## src/rtl/mux_pkt_arb_if.sv

```systemverilog
// Handshake bundle between the 2:1 flit mux inputs, the downstream credit
// return and the packet arbiter that sequences them.
interface mux_pkt_arb_if #(
  parameter int TYPEW = 2,
  parameter int PORTW = 5,
  parameter int CNTW  = 3
);
  logic             ivalid_0;
  logic [TYPEW-1:0] itype_0;
  logic             ivalid_1;
  logic [TYPEW-1:0] itype_1;
  logic             icredit;
  logic [PORTW-1:0] sel;
  logic             iack_0;
  logic             iack_1;
  logic             ovalid;
  logic [CNTW-1:0]  credit;
  logic             busy;
  logic             err;

  // Master sources flits and credit returns; slave is the arbiter.
  modport master (
    output ivalid_0, itype_0, ivalid_1, itype_1, icredit,
    input  sel, iack_0, iack_1, ovalid, credit, busy, err
  );

  modport slave (
    input  ivalid_0, itype_0, ivalid_1, itype_1, icredit,
    output sel, iack_0, iack_1, ovalid, credit, busy, err
  );
endinterface

```

## src/rtl/mux_pkt_arb.sv

```systemverilog
// Packet-level round-robin arbiter for a 2:1 flit mux: locks the output from
// HEAD to TAIL and only forwards while downstream credit is available.
module mux_pkt_arb #(
  parameter int TYPEW   = 2,
  parameter int PORTW   = 5,
  parameter int CREDITS = 4,
  parameter int CNTW    = 3
) (
  input  logic           clk,
  input  logic           rst,
  mux_pkt_arb_if.slave   bus
);

  localparam logic [TYPEW-1:0] T_HEAD     = TYPEW'(1);
  localparam logic [TYPEW-1:0] T_TAIL     = TYPEW'(3);
  localparam logic [CNTW-1:0]  CREDIT_MAX = CNTW'(CREDITS);

  typedef enum logic [1:0] {IDLE, LOCK0, LOCK1} state_t;

  state_t          state, state_next;
  logic            rr_ptr, rr_next;
  logic [CNTW-1:0] credit_q, credit_next;
  logic            err_q, err_next;
  logic [1:0]      grant;
  logic            cand0, cand1, winner, fwd_ok, proto_err, ovalid;

  assign fwd_ok = (credit_q != '0);
  assign cand0  = bus.ivalid_0 && (bus.itype_0 == T_HEAD);
  assign cand1  = bus.ivalid_1 && (bus.itype_1 == T_HEAD);
  assign ovalid = |grant;

  always_comb begin
    state_next = state;
    rr_next    = rr_ptr;
    grant      = 2'b00;
    proto_err  = 1'b0;
    winner     = 1'b0;
    case (state)
      IDLE: begin
        winner = (cand0 && cand1) ? rr_ptr : cand1;
        if ((cand0 || cand1) && fwd_ok) begin
          grant      = winner ? 2'b10 : 2'b01;
          state_next = winner ? LOCK1 : LOCK0;
        end
        if ((bus.ivalid_0 && !cand0) || (bus.ivalid_1 && !cand1))
          proto_err = 1'b1;
      end
      LOCK0: begin
        if (bus.ivalid_0) begin
          if (bus.itype_0 == T_HEAD) begin
            proto_err = 1'b1;
          end else if (fwd_ok) begin
            grant = 2'b01;
            if (bus.itype_0 == T_TAIL) begin
              state_next = IDLE;
              rr_next    = 1'b1;
            end
          end
        end
      end
      LOCK1: begin
        if (bus.ivalid_1) begin
          if (bus.itype_1 == T_HEAD) begin
            proto_err = 1'b1;
          end else if (fwd_ok) begin
            grant = 2'b10;
            if (bus.itype_1 == T_TAIL) begin
              state_next = IDLE;
              rr_next    = 1'b0;
            end
          end
        end
      end
      default: state_next = IDLE;
    endcase
    // Outputs are combinational, so they must be forced quiet while reset is held.
    if (rst) grant = 2'b00;
  end

  // A forward and a returned credit in the same cycle cancel out.
  always_comb begin
    credit_next = credit_q;
    err_next    = err_q | proto_err;
    if (ovalid && !bus.icredit) begin
      credit_next = credit_q - CNTW'(1);
    end else if (bus.icredit && !ovalid) begin
      if (credit_q == CREDIT_MAX) err_next = 1'b1;
      else                        credit_next = credit_q + CNTW'(1);
    end
  end

  always_ff @(posedge clk or posedge rst) begin
    if (rst) begin
      state    <= IDLE;
      rr_ptr   <= 1'b0;
      credit_q <= CREDIT_MAX;
      err_q    <= 1'b0;
    end else begin
      state    <= state_next;
      rr_ptr   <= rr_next;
      credit_q <= credit_next;
      err_q    <= err_next;
    end
  end

  assign bus.sel    = PORTW'(grant);
  assign bus.iack_0 = grant[0];
  assign bus.iack_1 = grant[1];
  assign bus.ovalid = ovalid;
  assign bus.credit = credit_q;
  assign bus.busy   = (state != IDLE);
  assign bus.err    = err_q;

endmodule
```

## src/flat_wrapper.sv

```systemverilog
// flat-port wrapper written by rule: the top's interface ports become plain ports
module mux_pkt_arb_flat 
#(
  parameter int TYPEW   = 2,
  parameter int PORTW   = 5,
  parameter int CREDITS = 4,
  parameter int CNTW    = 3
)
  (clk, rst, bus_ivalid_0, bus_itype_0, bus_ivalid_1, bus_itype_1, bus_icredit, bus_sel, bus_iack_0, bus_iack_1, bus_ovalid, bus_credit, bus_busy, bus_err);
  mux_pkt_arb_if #(.TYPEW(TYPEW), .PORTW(PORTW), .CNTW(CNTW)) bus_i ();
  input  logic clk;
  input  logic rst;
  input wire logic [$bits(bus_i.ivalid_0)-1:0] bus_ivalid_0;
  input wire logic [$bits(bus_i.itype_0)-1:0] bus_itype_0;
  input wire logic [$bits(bus_i.ivalid_1)-1:0] bus_ivalid_1;
  input wire logic [$bits(bus_i.itype_1)-1:0] bus_itype_1;
  input wire logic [$bits(bus_i.icredit)-1:0] bus_icredit;
  output wire logic [$bits(bus_i.sel)-1:0] bus_sel;
  output wire logic [$bits(bus_i.iack_0)-1:0] bus_iack_0;
  output wire logic [$bits(bus_i.iack_1)-1:0] bus_iack_1;
  output wire logic [$bits(bus_i.ovalid)-1:0] bus_ovalid;
  output wire logic [$bits(bus_i.credit)-1:0] bus_credit;
  output wire logic [$bits(bus_i.busy)-1:0] bus_busy;
  output wire logic [$bits(bus_i.err)-1:0] bus_err;
  assign bus_i.ivalid_0 = bus_ivalid_0;
  assign bus_i.itype_0 = bus_itype_0;
  assign bus_i.ivalid_1 = bus_ivalid_1;
  assign bus_i.itype_1 = bus_itype_1;
  assign bus_i.icredit = bus_icredit;
  assign bus_sel = bus_i.sel;
  assign bus_iack_0 = bus_i.iack_0;
  assign bus_iack_1 = bus_i.iack_1;
  assign bus_ovalid = bus_i.ovalid;
  assign bus_credit = bus_i.credit;
  assign bus_busy = bus_i.busy;
  assign bus_err = bus_i.err;
  mux_pkt_arb #(.TYPEW(TYPEW), .PORTW(PORTW), .CREDITS(CREDITS), .CNTW(CNTW)) u_core (.clk(clk), .rst(rst), .bus(bus_i));
endmodule
```

## config.mk

```make
export PLATFORM = asap7
export DESIGN_NAME = mux_pkt_arb_flat
export DESIGN_NICKNAME = d
export VERILOG_FILES = /design/src/rtl/mux_pkt_arb_if.sv /design/src/rtl/mux_pkt_arb.sv /design/src/flat_wrapper.sv
export SDC_FILE = /design/constraint.sdc
export NUM_CORES = 1
export LEC_CHECK = 0
export BUFFER_PORTS_ARGS = -buffer_cell BUFx4_ASAP7_75t_R
export CAP_MARGIN = 20
export CORE_MARGIN = 0.5
export CORE_UTILIZATION = 52
export CORNER = TC
export CTS_CLUSTER_SIZE = 14
export DETAILED_ROUTE_END_ITERATION = 16
export PLACE_DENSITY = 0.77
export SLEW_MARGIN = 40
export SYNTH_ARGS = -nofsm -noshare
export SYNTH_HDL_FRONTEND = slang
export SYNTH_SLANG_ARGS = --single-unit
```

## constraint.sdc

```tcl
# times in ps, capacitances in fF
create_clock -name clk -period 440 [get_ports clk]
set_clock_uncertainty 15 [all_clocks]
set_input_delay 110 -clock clk [delete_from_list [all_inputs] [get_ports clk]]
set_output_delay 110 -clock clk [all_outputs]
set_load 1 [all_outputs]
```

## asap7_excerpts/config.mk

```make
# Some lines of asap7/config.mk
# A value set with ?= is a default, which the design's own settings replace.
export DONT_USE_CELLS          = *x1p*_ASAP7* *xp*_ASAP7*
export DONT_USE_CELLS          += SDF* ICG*
export PLACE_DENSITY ?= 0.60
export MIN_ROUTING_LAYER       ?= M2
export MIN_CLK_ROUTING_LAYER   ?= M4
export MAX_ROUTING_LAYER       ?= M7
```

## asap7_excerpts/tech.lef

```lef
# Some lines of asap7/lef/asap7_tech_1x_201209.lef
LAYER M2
  TYPE ROUTING ;
  DIRECTION HORIZONTAL ;
  WIDTH 0.018 ;
  PITCH 0.045 0.036 ;
END M2
LAYER M3
  TYPE ROUTING ;
  DIRECTION VERTICAL ;
  PITCH 0.036 ;
  WIDTH 0.018 ;
END M3
LAYER M4
  TYPE ROUTING ;
  DIRECTION HORIZONTAL ;
  PITCH 0.048 ;
  WIDTH 0.024 ;
END M4
LAYER M5
  TYPE ROUTING ;
  DIRECTION VERTICAL ;
  PITCH 0.048 ;
  WIDTH 0.024 ;
END M5
LAYER M6
  TYPE ROUTING ;
  DIRECTION HORIZONTAL ;
  PITCH 0.064 ;
  WIDTH 0.032 ;
END M6
LAYER M7
  TYPE ROUTING ;
  DIRECTION VERTICAL ;
  PITCH 0.064 ;
  WIDTH 0.032 ;
  TYPE ROUTING ;
  DIRECTION VERTICAL ;
END M7
# Some lines of asap7/lef/asap7sc7p5t_28_R_1x_220121a.lef
SITE asap7sc7p5t
  CLASS CORE ;
  SIZE 0.054 BY 0.270 ;
END asap7sc7p5t
```

## asap7_excerpts/setRC.tcl

```tcl
# Some lines of asap7/setRC.tcl
# Resistance in kohm and capacitance in fF, per um of wire. Final timing uses extracted values instead.
set_layer_rc -layer M2 -resistance 4.62311E-02 -capacitance 1.84542E-01
set_layer_rc -layer M3 -resistance 3.63251E-02 -capacitance 1.53955E-01
set_layer_rc -layer M4 -resistance 2.03083E-02 -capacitance 1.89434E-01
set_layer_rc -layer M5 -resistance 1.93005E-02 -capacitance 1.71593E-01
set_layer_rc -layer M6 -resistance 1.18619E-02 -capacitance 1.76146E-01
set_layer_rc -layer M7 -resistance 1.25311E-02 -capacitance 1.47030E-01
set_wire_rc -signal -resistance 3.23151E-02 -capacitance 1.73323E-01
set_wire_rc -clock -resistance 5.13971E-02 -capacitance 1.44549E-01
```

## asap7_excerpts/cells.lib

```liberty
/* An excerpt, not the whole library; the values are those that the flow read. It holds, for a
   selection of cell families, the type with the most total area after synthesis of run 1. It also
   covers part of the worst setup path after synthesis of run 1. Delay tables are given for some
   arcs of that path, cut to the rows and columns near its slews and loads. All files have the units
   and conditions of the first. Other cells, attributes and tables are omitted. */
/* asap7/lib/NLDM/asap7sc7p5t_INVBUF_RVT_TT_nldm_220122.lib.gz */
library (asap7sc7p5t_INVBUF_RVT_TT_nldm_211120) {
  delay_model : table_lookup;
  capacitive_load_unit (1,ff);
  leakage_power_unit : "1pW";
  time_unit : "1ps";
  voltage_unit : "1V";
  input_threshold_pct_fall : 50;
  input_threshold_pct_rise : 50;
  nom_temperature : 25;
  nom_voltage : 0.7;
  output_threshold_pct_fall : 50;
  output_threshold_pct_rise : 50;
  slew_lower_threshold_pct_fall : 10;
  slew_lower_threshold_pct_rise : 10;
  slew_upper_threshold_pct_fall : 90;
  slew_upper_threshold_pct_rise : 90;
  operating_conditions (PVT_0P7V_25C) {
    process : 1;
    temperature : 25;
    voltage : 0.7;
  }
  lu_table_template (delay_template_7x7_x1) {
    variable_1 : input_net_transition;
    variable_2 : total_output_net_capacitance;
  }
  cell (BUFx2_ASAP7_75t_R) {
    area : 0.0729;
    leakage_power () {
      value : 136.426;
    }
    pin (Y) {
      direction : output;
      function : "A";
    }
    pin (A) {
      direction : input;
      capacitance : 0.534279;
    }
  }
  cell (BUFx6f_ASAP7_75t_R) {
    area : 0.1458;
    pin (Y) {
      direction : output;
      function : "A";
      timing () {
        related_pin : "A";
        timing_sense : positive_unate;
        timing_type : combinational;
        cell_rise (delay_template_7x7_x1) {
          index_1 ("5, 10, 20");
          index_2 ("2.88, 5.76");
          values ( \
            "14.6889, 17.1104", \
            "16.4199, 18.8364", \
            "19.7255, 22.1322" \
          );
        }
      }
    }
    pin (A) {
      direction : input;
      capacitance : 1.20287;
    }
  }
  cell (INVx1_ASAP7_75t_R) {
    area : 0.04374;
    leakage_power () {
      value : 51.1588;
    }
    pin (Y) {
      direction : output;
      function : "!A";
    }
    pin (A) {
      direction : input;
      capacitance : 0.619928;
    }
  }
  cell (INVx3_ASAP7_75t_R) {
    area : 0.0729;
    pin (Y) {
      direction : output;
      function : "!A";
      timing () {
        related_pin : "A";
        timing_sense : negative_unate;
        timing_type : combinational;
        cell_rise (delay_template_7x7_x1) {
          index_1 ("10, 20, 40");
          index_2 ("1.44, 2.88");
          values ( \
            "7.34111, 9.49277", \
            "9.74644, 12.6132", \
            "12.9711, 17.0825" \
          );
        }
      }
    }
    pin (A) {
      direction : input;
      capacitance : 1.76686;
    }
  }
}
/* asap7/lib/NLDM/asap7sc7p5t_SEQ_RVT_TT_nldm_220123.lib */
library (asap7sc7p5t_SEQ_RVT_TT_nldm_220123) {
  cell (DFFASRHQNx1_ASAP7_75t_R) {
    area : 0.37908;
    leakage_power () {
      value : 288.555;
    }
    pin (QN) {
      direction : output;
      function : "IQN";
    }
    pin (CLK) {
      direction : input;
      capacitance : 0.462899;
    }
    pin (D) {
      direction : input;
      capacitance : 0.561679;
    }
    pin (RESETN) {
      direction : input;
      capacitance : 0.73979;
    }
    pin (SETN) {
      direction : input;
      capacitance : 1.07945;
    }
    ff (IQN,IQNN) {
      clear : "!SETN";
      clocked_on : "CLK";
      next_state : "!D";
      preset : "!RESETN";
    }
  }
}
/* asap7/lib/NLDM/asap7sc7p5t_SIMPLE_RVT_TT_nldm_211120.lib.gz */
library (asap7sc7p5t_SIMPLE_RVT_TT_nldm_211120) {
  lu_table_template (delay_template_7x7_x1) {
    variable_1 : input_net_transition;
    variable_2 : total_output_net_capacitance;
  }
  cell (AND3x1_ASAP7_75t_R) {
    area : 0.08748;
    leakage_power () {
      value : 100.76;
    }
    pin (Y) {
      direction : output;
      function : "(A * B * C)";
    }
    pin (A) {
      direction : input;
      capacitance : 0.589755;
    }
    pin (B) {
      direction : input;
      capacitance : 0.553015;
    }
    pin (C) {
      direction : input;
      capacitance : 0.55229;
    }
  }
  cell (AND5x1_ASAP7_75t_R) {
    area : 0.11664;
    pin (Y) {
      direction : output;
      function : "(A * B * C * D * E)";
      timing () {
        related_pin : "E";
        timing_sense : positive_unate;
        timing_type : combinational;
        cell_rise (delay_template_7x7_x1) {
          index_1 ("20, 40");
          index_2 ("5.76, 11.52, 23.04");
          values ( \
            "63.2084, 86.7433, 132.407", \
            "65.7611, 89.3145, 134.986" \
          );
        }
      }
    }
    pin (A) {
      direction : input;
      capacitance : 0.515454;
    }
    pin (B) {
      direction : input;
      capacitance : 0.467662;
    }
    pin (C) {
      direction : input;
      capacitance : 0.466734;
    }
    pin (D) {
      direction : input;
      capacitance : 0.468173;
    }
    pin (E) {
      direction : input;
      capacitance : 0.505024;
    }
  }
  cell (NAND2x1_ASAP7_75t_R) {
    area : 0.08748;
    leakage_power () {
      value : 91.2355;
    }
    pin (Y) {
      direction : output;
      function : "(!A) + (!B)";
    }
    pin (A) {
      direction : input;
      capacitance : 0.990183;
    }
    pin (B) {
      direction : input;
      capacitance : 0.990331;
    }
  }
  cell (NOR2x2_ASAP7_75t_R) {
    area : 0.1458;
    pin (Y) {
      direction : output;
      function : "(!A * !B)";
      timing () {
        related_pin : "A";
        timing_sense : negative_unate;
        timing_type : combinational;
        cell_fall (delay_template_7x7_x1) {
          index_1 ("5, 10, 20");
          index_2 ("2.88, 5.76, 11.52");
          values ( \
            "11.2455, 16.0231, 25.4734", \
            "12.9059, 17.7242, 27.2258", \
            "16.426, 21.2654, 30.7164" \
          );
        }
      }
    }
    pin (A) {
      direction : input;
      capacitance : 1.93079;
    }
    pin (B) {
      direction : input;
      capacitance : 2.05083;
    }
  }
}
```

* Word-level counts from Yosys, hierarchy flattened
Cells that the tools add are included.
** Cells by class
- Muxes and demuxes :: 42
- Bitwise gates (word level) :: 1
- $add $sub $neg :: 2
- Reductions and logical operators :: 23
- Equal/unequal tests :: 17
** Operators with widths (count)
- 2-bit 2-to-1 mux :: 17
- 1-bit 2-to-1 mux :: 18
- 9-bit AND reduction :: 2
- 2-bit by 1-bit inequality test with 1-bit output (second input constant) :: 6
- 2-bit case mux with 3 select lines :: 2
- 3-bit 2-to-1 mux :: 3
- 1-bit logical AND :: 8
- 2-bit inequality test (second input constant) :: 4
- 2-bit by 1-bit equality test with 1-bit output (second input constant) :: 3
- 2-bit equality test (second input constant) :: 3
- 2-bit nonzero test :: 3
- 1-bit zero test :: 4
- 3-bit by 1-bit adder with 3-bit output (second input constant) :: 1
- 3-bit equality test (second input constant) :: 1
- 1-bit case mux with 3 select lines :: 1
- 3-bit nonzero test :: 1
- 3-bit by 1-bit subtractor with 3-bit output (second input constant) :: 1
- 2-bit zero test :: 1
- 1-bit logical OR :: 2
- 1-bit case mux with 2 select lines :: 1
- 2-bit AND reduction :: 1
- 2-bit OR reduction :: 1
- 1-bit bitwise OR :: 1
** Storage, ports and cells
- Input port bits :: 9
- Output and inout port bits :: 13
- Word-level logic and storage cells :: 89
- Register bits after elaboration :: 7

* Longest topological paths before layout
Gate-level depths: netlist of run 1.
- Depth after elaboration :: 13
- Gate-level depth with buffers :: 10
- Gate-level depth less buffers :: 8

* Least setup slack after synthesis of run 1
No wires, ideal clock.
- Path type :: input to output
- Start :: input port bus_itype_1[1]
- End :: output port bus_ovalid
- Arrival :: 270.1 ps
- Required time :: 315.0 ps
- Cell stages on the path :: 7
- Path slack :: 44.9 ps
- Cell sequence :: INVx1 > AND3x1 > AND5x1 > AO32x1 > BUFx6f > NOR2x2 > INVx3
** Between the ends
- Word-level cells in the longest chain between the ends :: 9
- Elaborated cells on any way between the ends :: 13
** RTL lines
- start: declaration :: RTL line flat_wrapper.sv:16 : input wire logic [$bits(bus_i.itype_1)-1:0] bus_itype_1;
- 2-bit by 1-bit equality test with 1-bit output * :: RTL line mux_pkt_arb.sv:29, mux_pkt_arb.sv:63
- 1-bit logical AND :: RTL line mux_pkt_arb.sv:29 : assign cand1 = bus.ivalid_1 && (bus.itype_1 == T_HEAD);
- 1-bit logical AND :: RTL line mux_pkt_arb.sv:40 : winner = (cand0 && cand1) ? rr_ptr : cand1;
- 1-bit 2-to-1 mux :: RTL line mux_pkt_arb.sv:40
- 2-bit 2-to-1 mux :: RTL line mux_pkt_arb.sv:42 : grant = winner ? 2'b10 : 2'b01;
- 2-bit 2-to-1 mux :: RTL line mux_pkt_arb.sv:41 : if ((cand0 || cand1) && fwd_ok) begin
- 2-bit case mux with 3 select lines * :: RTL line mux_pkt_arb.sv:38 : case (state)
- 2-bit 2-to-1 mux * :: RTL line mux_pkt_arb.sv:77 : if (rst) grant = 2'b00;
- via bus_iack_1 :: RTL line flat_wrapper.sv:20 : output wire logic [$bits(bus_i.iack_1)-1:0] bus_iack_1;
- 2-bit OR reduction * :: RTL line mux_pkt_arb.sv:30 : assign ovalid = |grant;
- end: declaration :: RTL line flat_wrapper.sv:21 : output wire logic [$bits(bus_i.ovalid)-1:0] bus_ovalid;
Mark *: on every way through the listed nets, which the timed path passes. The rest lies on a longest branch.

* Final worst setup path of run 1
- Start :: input port bus_itype_1[1]
- End :: output port bus_ovalid
** Between the ends
- Word-level cells in the longest chain between the ends :: 9
- Elaborated cells on any way between the ends :: 13
** RTL lines (RTL line)
- 2-bit by 1-bit equality test with 1-bit output * :: mux_pkt_arb.sv:29, mux_pkt_arb.sv:63
- 1-bit logical AND :: mux_pkt_arb.sv:29
- 1-bit logical AND :: mux_pkt_arb.sv:40
- 1-bit 2-to-1 mux :: mux_pkt_arb.sv:40
- 2-bit 2-to-1 mux :: mux_pkt_arb.sv:42
- 2-bit 2-to-1 mux :: mux_pkt_arb.sv:41
- 2-bit case mux with 3 select lines * :: mux_pkt_arb.sv:38
- 2-bit 2-to-1 mux * :: mux_pkt_arb.sv:77
- 2-bit OR reduction * :: mux_pkt_arb.sv:30
Mark *: on every way between the ends. The rest lies on a longest branch, timed or not.

* Use of the excerpt's cells after synthesis of run 1
** Cells by type
- DFFASRHQNx1 :: count 7, total area 2.654 sq um
- AND3x1 :: count 7, total area 0.612 sq um
- BUFx2 :: count 6, total area 0.437 sq um
- NAND2x1 :: count 5, total area 0.437 sq um
- INVx1 :: count 9, total area 0.394 sq um
- AND5x1 :: count 3, total area 0.350 sq um
- INVx3 :: count 3, total area 0.219 sq um
- BUFx6f :: count 1, total area 0.146 sq um
- NOR2x2 :: count 1, total area 0.146 sq um
- types not in the excerpt (23) :: count 46, total area 4.811 sq um
- all cells :: count 88, total area 10.206 sq um

* Cell delays on the worst setup path before layout of run 1
No wires, ideal clock.
** Launch
- Path type :: input to output
- Arrival at the input port :: 110.0 ps
** Arcs
- INVx1 :: arc A to Y, edges fall to rise, slew at the input 0.0 ps, fanout 3, load capacitance 2.09 fF, arc delay 10.7 ps
- AND3x1 :: arc B to Y, edges rise to rise, slew at the input 20.2 ps, fanout 4, load capacitance 2.17 fF, arc delay 33.4 ps
- AND5x1 :: arc E to Y, edges rise to rise, slew at the input 25.0 ps, fanout 1, load capacitance 0.47 fF, arc delay 42.2 ps
- AO32x1 :: arc A3 to Y, edges rise to rise, slew at the input 15.5 ps, fanout 1, load capacitance 1.20 fF, arc delay 27.5 ps
- BUFx6f :: arc A to Y, edges rise to rise, slew at the input 19.1 ps, fanout 4, load capacitance 3.94 fF, arc delay 20.3 ps
- NOR2x2 :: arc A to Y, edges rise to fall, slew at the input 10.3 ps, fanout 6, load capacitance 4.20 fF, arc delay 15.2 ps
- INVx3 :: arc A to Y, edges fall to rise, slew at the input 19.8 ps, fanout 2, load capacitance 1.99 fF, arc delay 10.8 ps
** At the end point
- Arrival :: 270.1 ps
- Required time :: 315.0 ps
- Path slack :: 44.9 ps

==> reports/qor.yml, run 1 <==
dp.cells: 142
cts_tree: "built"
power_switching_uw: 66.1
gp_congestion: 0.502
syn_area_per_cell_sq_um: 0.116
power.leakage_nw: 11.8
r2r_slack_ps: 86
grt_pass1_vias: 798
cp.arrival_ps: 308
slew_headroom_pct: 80.3
port_buffers: 18
cts_setup_buffers: 0
intPower_uw: 103
route.detailed.drc: 0
fmax_mhz: 2310
yosysWarnings: 1
htreeDepth: 1
hold_ws_ps: 42.8
place_hpwl_um: 161
start_util_pct: 54.0
grt_pass1_wl_um: 318
crit_fanout: 3
area_delta_synth_final_pct: 34.6
cts_root_buffer: "BUFx2"
crit_family: "simple AND/OR/NAND/NOR gates"
postSynthCellCount: 88
synth.yosys.seq_area_share_pct: 26.0
cts_made_buffers: 3
design_area_sq_um: 13.7
synth_cell_types: 32
crit_type: "input port to output pin"
clk_latency_ps: 37
final.period_utilization_pct: 98.3
netlist_area_sq_um: 10.2
postRouteAntennaNets: 0
cp_num_buf_inv: 4
required_ps: 315
seqPwrFrac_pct: 23.8
ctsResizeCount: 0
io_pins: 22
die_area_sq_um: 29.5
wl_m3_um: 105
cp-start-kind: "input port"
worst_pin_slew_ps: 63.1
yosysTopAreaCellShare_pct: 26.0
nNetsFinal: 129
clockBufferDepth: 2
finalPower_uw: 169
layout-drive-gt1-share_pct: 47.1
row_count: 16
hold_class: "flop to flop"
power_frac_clock_pct: 9.5
first_pass_iters: 2
m2Wirelength_um: 65
clk_pin_slew_ps: 15
tns_ps: 0
peakVddDrop_v: 0.00378
endpoint_kind: "output pin"
antenna-diode-count: 0
crit_slowest_cell: "AND5x1"
grt-ovfl-total: 0
synth.top_cells.by_area: "DFFASRHQNx1 (26%), AND3x1 (6.0%), BUFx2 (4.3%)"
placed_cell_area_sq_um: 13.0
wire_per_inst_um: 1.25
die_h_um: 5.43
crit_chain: "BUFx4 > INVx1 > AND3x1 > AND5x1 > AO32x1 > NOR2x2 > INVx3 > BUFx4"
die_w_um: 5.43
p_comb_share_pct: 66.7
swShare_pct: 39.2
slowest_delay_ps: 43
dr_wl_m4_um: 11
finalHoldViolations: 0
viasPerCell: 5.73
num_vias: 865
slew_viol_final: 0
rsz0062_at_grt: "no"
max-cap-violations: 0
numClockSinks: 7
finalSetupViolCount: 0
pwr_density_cell_nw_per_um2: 12300
coreArea_sq_um: 18.9
grt_usage_pct: 8.53
status: "completed"
ys_seq_elements: 7
cts_hold_buf: 0
fin_cells: 151
drt_iter0_drc: 27
synth_largest_area_cell: "DFFASRHQNx1"
drt-total-wl_um: 189
grt_max_degree: 11
post-route-min-period_ps: 433
cp_common_cell: "BUFx4"
==> cells in the final DEF, fill, tap and decap left out <==
cell type    count
AND2x2           4
AND2x4           1
AND3x1           7
AND4x1           4
AND5x1           3
AO211x2          1
AO21x1           4
AO22x1           1
AO32x1           2
BUFx2            4
BUFx3           10
BUFx4           18
DFFASRHQNx1      7
INVx1            9
INVx2            1
INVx3            3
NAND2x1          5
NAND2x2          1
NOR2x1           4
NOR2x2           1
OA211x2          2
OA21x2           3
OA222x2          1
OA22x2           1
OAI21x1          2
OR2x2            2
OR3x1            4
OR3x2            1
OR4x1            1
TIEHIx1          7
TIELOx1          3
XNOR2x2          2
==> per-layer routing <==
layer | vias to the layer above | track usage (%) | share of wire (%)
M7 | - | 0 | 0
M6 | 0 | 0 | 0
M5 | 0 | 3.28 | 3.2
M4 | 9 | 1.06 | 5.8
M3 | 44 | 19.7 | 56
M2 | 461 | 16.9 | 34
M1 | 351 | - | -
==> final timing paths <==
kind | startpoint | to | depth (start not counted)
setup / recovery | bus_itype_1[1] | bus_ovalid | 8
hold / removal | u_core.rr_ptr | u_core.rr_ptr | 1
setup reg to reg | u_core.bus.credit[1] | u_core.bus.credit[1] | 8
hold reg to reg | u_core.rr_ptr | u_core.rr_ptr | 1
max in group asynchronous | rst | u_core.bus.credit[2] | 3
min in group asynchronous | rst | u_core.bus.err | 3
==> power groups by stage <==
stage	registers (mW)	logic (mW)	clock network (mW)
final	0.0402	0.112	0.0161
after detailed placement	0.0433	0.0997	0
after CTS	0.0430	0.0997	0.0160
after global routing	0.0408	0.117	0.0167
after global placement	0.0428	0.0987	0
after floorplan	0.0365	0.0843	0
==> cell type report <==
cell class	count	area [sq um]
Multi-Input combinational cell	57	6.04
Fill cell	127	5.16
Timing Repair Buffer	28	2.71
Sequential cell	7	2.65
Tap cell	32	0.933
Inverter	13	0.671
Tie cell	10	0.437
Clock buffer	4	0.292
==> sequential cells by signal (all words and copies together) (netlist names) <==
name,cells
u_core.state,2
u_core.bus.credit,3
u_core.rr_ptr,1
u_core.bus.err,1
==> worst reg2reg max path, stage delays in order (launching register included) <==
cell         delay, ps
DFFASRHQNx1         81
INVx3               15
OR3x2               45
OA222x2             38
AO32x1              39
BUFx3               24
OA21x2              24
AO22x1              27
XNOR2x2             29
==> synthesized netlist by cell type <==
master / number
AO22x1: 1
OA222x2: 1
OR3x1: 4
OR4x1: 1
AO32x1: 2
AO211x2: 1
BUFx2: 6
OAI21x1: 2
OR2x2: 2
AO21x1: 4
INVx1: 9
INVx2: 1
OA211x2: 2
TIELOx1: 1
AND2x4: 1
INVx3: 3
NAND2x2: 1
OA21x2: 3
NAND2x1: 5
AND4x1: 4
OR3x2: 1
BUFx6f: 1
AND5x1: 3
DFFASRHQNx1: 7
BUFx3: 2
OA22x2: 1
TIEHIx1: 1
NOR2x1: 4
AND2x2: 4
AND3x1: 7
XNOR2x2: 2
NOR2x2: 1
==> stage by stage <==
step | utilization, % | setup WS [ps]
3_3_place_gp | 68.8 | 7.32
3_5_place_dp | 68.8 | 6.26
5_1_grt | 72.7 | 0.345
6_report | 72.7 | 7.49
2_1_floorplan | - | 44.9
4_1_cts | 70.4 | 3.68
==> kinds of logic (layout without fill, tap and decap cells) <==
logic type      count (synthesis)  count (layout)  share of synthesized area (%)
simple gates                   38              38                           36.0
buf+inv                        22              45                           14.0
compound gates                 17              17                           20.0
flops                           7               7                           26.0
other cells                     2              10                          0.857
xor+xnor                        2               2                           3.14
Power figures use the tool's default switching activity.
==> run 2: changes to the inputs <==
--- a/config.mk
+++ b/config.mk
@@ -8,11 +8,11 @@
 export BUFFER_PORTS_ARGS = -buffer_cell BUFx4_ASAP7_75t_R
 export CAP_MARGIN = 20
 export CORE_MARGIN = 0.5
-export CORE_UTILIZATION = 52
+export CORE_UTILIZATION = 25
 export CORNER = TC
 export CTS_CLUSTER_SIZE = 14
 export DETAILED_ROUTE_END_ITERATION = 16
-export PLACE_DENSITY = 0.77
+export PLACE_DENSITY = 0.43
 export SLEW_MARGIN = 40
 export SYNTH_ARGS = -nofsm -noshare
 export SYNTH_HDL_FRONTEND = slang
==> constraint.sdc (replaced) <==
# times in ps, capacitances in fF
create_clock -name clk -period 440 [get_ports clk]
set_clock_uncertainty 15 [all_clocks]
set_input_delay 110 -clock clk [delete_from_list [all_inputs] [get_ports clk]]
set_output_delay 110 -clock clk [all_outputs]
set_load 0.5 [all_outputs]
==> run 2 against run 1 <==
  * First-iteration DRC count decreased by 56%
  * Utilization decreased by 37 points
  * Total power decreased by 3.5%
  * Final cell count increased by 7.3%
  * Largest cell class unchanged
  * Highest routed layer unchanged
  * Global-route usage decreased by 3.5 points
  * Critical path depth decreased by 1
  * Via count decreased by 4.0%
  * Maximum frequency increased by 0.76%
  * Sequential power decreased by 3%
==> reports/qor.yml, run 2 (synthesis gave the netlist of run 1 again) <==
placed_cell_area_sq_um: 13.4
power_switching_uw: 63.4
clk_latency_ps: 37
power_frac_clock_pct: 10.0
layout-drive-gt1-share_pct: 47.4
crit_chain: "INVx3 > OR3x2 > OA222x2 > AO32x1 > NOR2x2 > INVx3 > BUFx4"
rsz0062_at_grt: "no"
crit_fanout: 7
slew_headroom_pct: 80.9
fin_cells: 162
clk_pin_slew_ps: 16
post-place-ws_ps: 4.32
crit_type: "flop to output pin"
grt_max_degree: 10
cp.arrival_ps: 304
crit_slowest_cell: "DFFASRHQNx1"
cts_root_buffer: "BUFx2"
status: "completed"
die_area_sq_um: 54.6
start_util_pct: 26.0
route.detailed.drc: 0
nNetsFinal: 126
final_common_cell: "BUFx4"
hold_ws_ps: 43.2
final.period_utilization_pct: 97.6
gp_congestion: 0.473
io_pins: 22
viasPerCell: 5.12
grt_usage_pct: 5.05
grt-ovfl-total: 0
finalSetupViolCount: 0
tns_ps: 0
dr_wl_m4_um: 8
mostFrequentLayoutCells: "BUFx4 (18), INVx1 (8), DFFASRHQNx1 (7), TIEHIx1 (7)"
area_delta_synth_final_pct: 36.9
postRouteAntennaNets: 0
fin_ws_ps: 10.8
cts_made_buffers: 3
die_w_um: 7.39
num_vias: 830
antenna-diode-count: 0
dp.cells: 156
swShare_pct: 39.0
max-cap-violations: 0
grt_pass1_vias: 798
slowest_delay_ps: 78
cp-start-kind: "flop"
htreeDepth: 1
final_core_util_pct: 35.6
port_buffers: 18
fmax_mhz: 2330
row_count: 23
clockBufferDepth: 2
post-route-min-period_ps: 429
seqPwrFrac_pct: 23.9
coreArea_sq_um: 39.2
pwr_density_cell_nw_per_um2: 11700
place_hpwl_um: 173
slew_viol_final: 0
grt_pass1_wl_um: 339
drt-total-wl_um: 202
p_comb_share_pct: 66.1
finalPower_uw: 163
required_ps: 315
intPower_uw: 99.3
cp_common_cell: "INVx3"
design_area_sq_um: 14.0
numClockSinks: 7
die_h_um: 7.39
wl_m3_um: 100
first_pass_iters: 2
wire_per_inst_um: 1.25
hold_class: "flop to flop"
m2Wirelength_um: 85
largest_reg_flops: 3
cts_tree: "built"
peakVddDrop_v: 0.00219
drt_iter0_drc: 12
power.leakage_nw: 11.6
endpoint_kind: "output pin"
worst_pin_slew_ps: 61.1
finalHoldViolations: 0
[run 2: cell types whose count changed in the layout (fill, tap and decap cells not counted)]
cell	previous run	this run
BUFx3	10	6
AND3x1	7	6
AND3x2	0	1
BUFx6f	0	1
INVx1	9	8
INVx2	1	2
[run 2: final timing paths]
kind	from	end	slack (ps)	depth (start not counted)
setup / recovery	u_core.bus.credit[0]	bus_ovalid	11	7
hold / removal	u_core.rr_ptr	u_core.rr_ptr	43	1
setup reg to reg	u_core.bus.credit[0]	u_core.bus.credit[1]	86	8
hold reg to reg	u_core.rr_ptr	u_core.rr_ptr	43	1
max in group asynchronous	rst	u_core.bus.credit[2]	288	3
min in group asynchronous	rst	u_core.state[0]	92	3
[run 2: routing by layer]
| metal | track usage [%] | vias up | part of all wire, % |
|---|---|---|---|
| M1 | - | 345 | - |
| M2 | 11.0 | 446 | 42 |
| M3 | 10.5 | 30 | 50 |
| M4 | 0.646 | 9 | 4.0 |
| M5 | 2.40 | 0 | 3.5 |
| M6 | 0 | 0 | 0 |
| M7 | 0 | - | 0 |
[run 2: cell type report]
cell class,instances,area [sq um]
Sequential cell,7,2.65
Timing Repair Buffer,25,2.51
Tap cell,46,1.34
Fill cell,226,25.3
Clock buffer,4,0.292
Multi-Input combinational cell,57,6.05
Inverter,13,0.685
Tie cell,10,0.437
[run 2: critical path, delay by kind of cell (launching register included)]
| kind | cells | cell delay, ps |
|---|---|---|
| AOI/OAI and AO/OA | 2 | 76 |
| buffers and inverters | 3 | 49 |
| DFF | 1 | 78 |
| and+or+nand+nor | 2 | 61 |
[run 2: what timing repair did]
item,4_1_cts,5_1_grt
resized for setup,0,2
hold buffers,0,0
endpoints found under the setup margin,0,3
hold endpoints to repair,0,0
setup buffers,0,2
[run 2: power groups by stage]
stage | logic (mW) | clock network, mW | registers, mW
6_report | 0.108 | 0.0162 | 0.0389
5_1_grt | 0.113 | 0.0171 | 0.0397
4_1_cts | 0.0997 | 0.0165 | 0.0418
3_5_place_dp | 0.0997 | 0 | 0.0420
3_3_place_gp | 0.100 | 0 | 0.0423
2_1_floorplan | 0.0825 | 0 | 0.0365
==> run 3: changes to the inputs <==
--- a/config.mk
+++ b/config.mk
@@ -12,6 +12,7 @@
 export CORNER = TC
 export CTS_CLUSTER_SIZE = 14
 export DETAILED_ROUTE_END_ITERATION = 16
+export GPL_TIMING_DRIVEN = 0
 export PLACE_DENSITY = 0.43
 export SLEW_MARGIN = 40
 export SYNTH_ARGS = -nofsm -noshare
==> run 3 against run 2 <==
  * Setup slack worse by 5.3 ps
  * Cell area is 4.5% higher
  * Global-route usage rose by 0.23 points
  * Critical path type is now input port to output pin
  * Sequential share of layout area down 0.82 points
==> reports/qor.yml, run 3 (synthesis gave the netlist of run 1 again) <==
slew_headroom_pct: 86.2
grt-ovfl-total: 0
fin_ws_ps: 5.49
die_h_um: 7.39
wire_per_inst_um: 1.21
port_buffers: 18
htreeDepth: 1
io_pins: 22
p_comb_share_pct: 70.2
gp_congestion: 0.470
reg2reg_depth: 9
peakVddDrop_v: 0.00252
mostFrequentLayoutCells: "BUFx4 (18), BUFx2 (10), INVx1 (7), DFFASRHQNx1 (7), TIEHIx1 (7)"
power_frac_clock_pct: 9.5
die_area_sq_um: 54.6
min_path_cells: 1
finalPower_uw: 167
cts_made_buffers: 3
use_m4_pct: 1.45
clk_pin_slew_ps: 14
fillCellCount: 231
power.leakage_nw: 12.6
num_vias: 864
grt_pass1_wl_um: 353
grt_busiest_layer: "M2"
r2r_end: "u_core.bus.err"
setup.worst_path.end: "bus_ovalid"
pwr_density_cell_nw_per_um2: 11500
row_count: 23
r2r_slack_ps: 93
cts_root_buffer: "BUFx2"
post-route-min-period_ps: 435
die_w_um: 7.39
cts_tree: "built"
crit_fanout: 4
grt_usage_pct: 5.28
route.detailed.drc: 0
fmax_mhz: 2300
numClockSinks: 7
slew_viol_final: 0
clk_latency_ps: 37
largest_reg_flops: 3
finalSetupViolCount: 0
endpoint_kind: "output pin"
dr_wl_m4_um: 12
hold_class: "flop to flop"
grt_util_m3_pct: 10.1
hold_ws_ps: 41.2
m2Wirelength_um: 85
antenna-diode-count: 0
max-cap-violations: 0
start_util_pct: 26.0
place_hpwl_um: 167
drt_iter0_drc: 11
cp-start-kind: "input port"
seqPwrFrac_pct: 20.3
intPower_uw: 103
nNetsFinal: 132
grt_use_m2_pct: 12.0
required_ps: 315
area_delta_synth_final_pct: 43.0
wl_m3_um: 99
cp.arrival_ps: 310
coreArea_sq_um: 39.2
grt_pass1_vias: 837
crit_chain: "BUFx4 > INVx3 > AND3x4 > AND5x1 > AO32x1 > BUFx6f > NOR2x2 > INVx3 > BUFx4"
rsz0062_at_grt: "no"
crit_type: "input port to output pin"
status: "completed"
viasPerCell: 5.14
clockBufferDepth: 2
finalHoldViolations: 0
grt_max_degree: 12
critPathLaunch: "bus_itype_1[1]"
worst_pin_slew_ps: 44.2
swShare_pct: 38.8
crit_slowest_cell: "AND5x1"
r2r_start: "u_core.bus.credit[0]"
post-place-ws_ps: -12.0
first_pass_iters: 2
power_switching_uw: 64.9
slowest_delay_ps: 41
drt-total-wl_um: 204
postRouteAntennaNets: 0
layout-drive-gt1-share_pct: 51.6
final_common_cell: "BUFx4"
final.period_utilization_pct: 98.8
## run 3: worst min path at each step
| stage | start | end | slack (ps) |
|---|---|---|---|
| 3_3_place_gp | u_core.rr_ptr | u_core.rr_ptr | 42 |
| 5_1_grt | u_core.rr_ptr | u_core.rr_ptr | 44 |
| 4_1_cts | u_core.rr_ptr | u_core.rr_ptr | 42 |
| 3_5_place_dp | u_core.rr_ptr | u_core.rr_ptr | 42 |
| 2_1_floorplan | u_core.rr_ptr | u_core.rr_ptr | 40 |
| 6_report | u_core.rr_ptr | u_core.rr_ptr | 41 |
## run 3: final cells by class
type	instances	area, sq um	area share, %
buffer	9	0.758	5.19
clock buffer	4	0.292	2.00
inverter	13	0.714	4.90
multi-input combinational	57	6.21	42.6
sequential	7	2.65	18.2
tap	46	1.34	9.19
tie	10	0.437	3.00
timing repair buffer	22	2.19	15.0
## run 3: metrics by stage
stage / util (%) / instances / TNS (ps) / cell area [sq um]
finish: 37.2 / 168 / 0 / 14.6
global route: 37.2 / 168 / 0 / 14.6
CTS: 36.7 / 166 / 0 / 14.4
detailed placement: 35.0 / 160 / -12.2 / 13.7
global placement: 35.0 / 160 / -13.7 / 13.7
floorplan: - / 96 / 0 / 10.6
## run 3: power groups by stage
stage / registers [mW] / logic [mW] / clock network [mW]
global placement: 0.0375 / 0.107 / 0
global route: 0.0344 / 0.123 / 0.0172
floorplan: 0.0365 / 0.0825 / 0
CTS: 0.0343 / 0.114 / 0.0163
detailed placement: 0.0373 / 0.107 / 0
finish: 0.0340 / 0.117 / 0.0159
## run 3: what timing repair did
item,in CTS,in global routing
gates resized for setup,5,1
hold buffers,0,0
setup endpoints to repair,2,1
setup buffers,2,2
pin swaps,0,1
## run 3: metal layers
| metal | vias to the layer above | share of wire (%) |
|---|---|---|
| M4 | 9 | 5.9 |
| M5 | 0 | 3.4 |
| M6 | 0 | 0 |
| M3 | 41 | 49 |
| M1 | 357 | - |
| M2 | 457 | 42 |
| M7 | - | 0 |
## run 3: worst max-delay path: cells and delay by family
family	cells	cell delay, ps
AO/OA/AOI/OAI	1	28
buffers and inverters	5	86
AND/OR/NAND/NOR	3	84
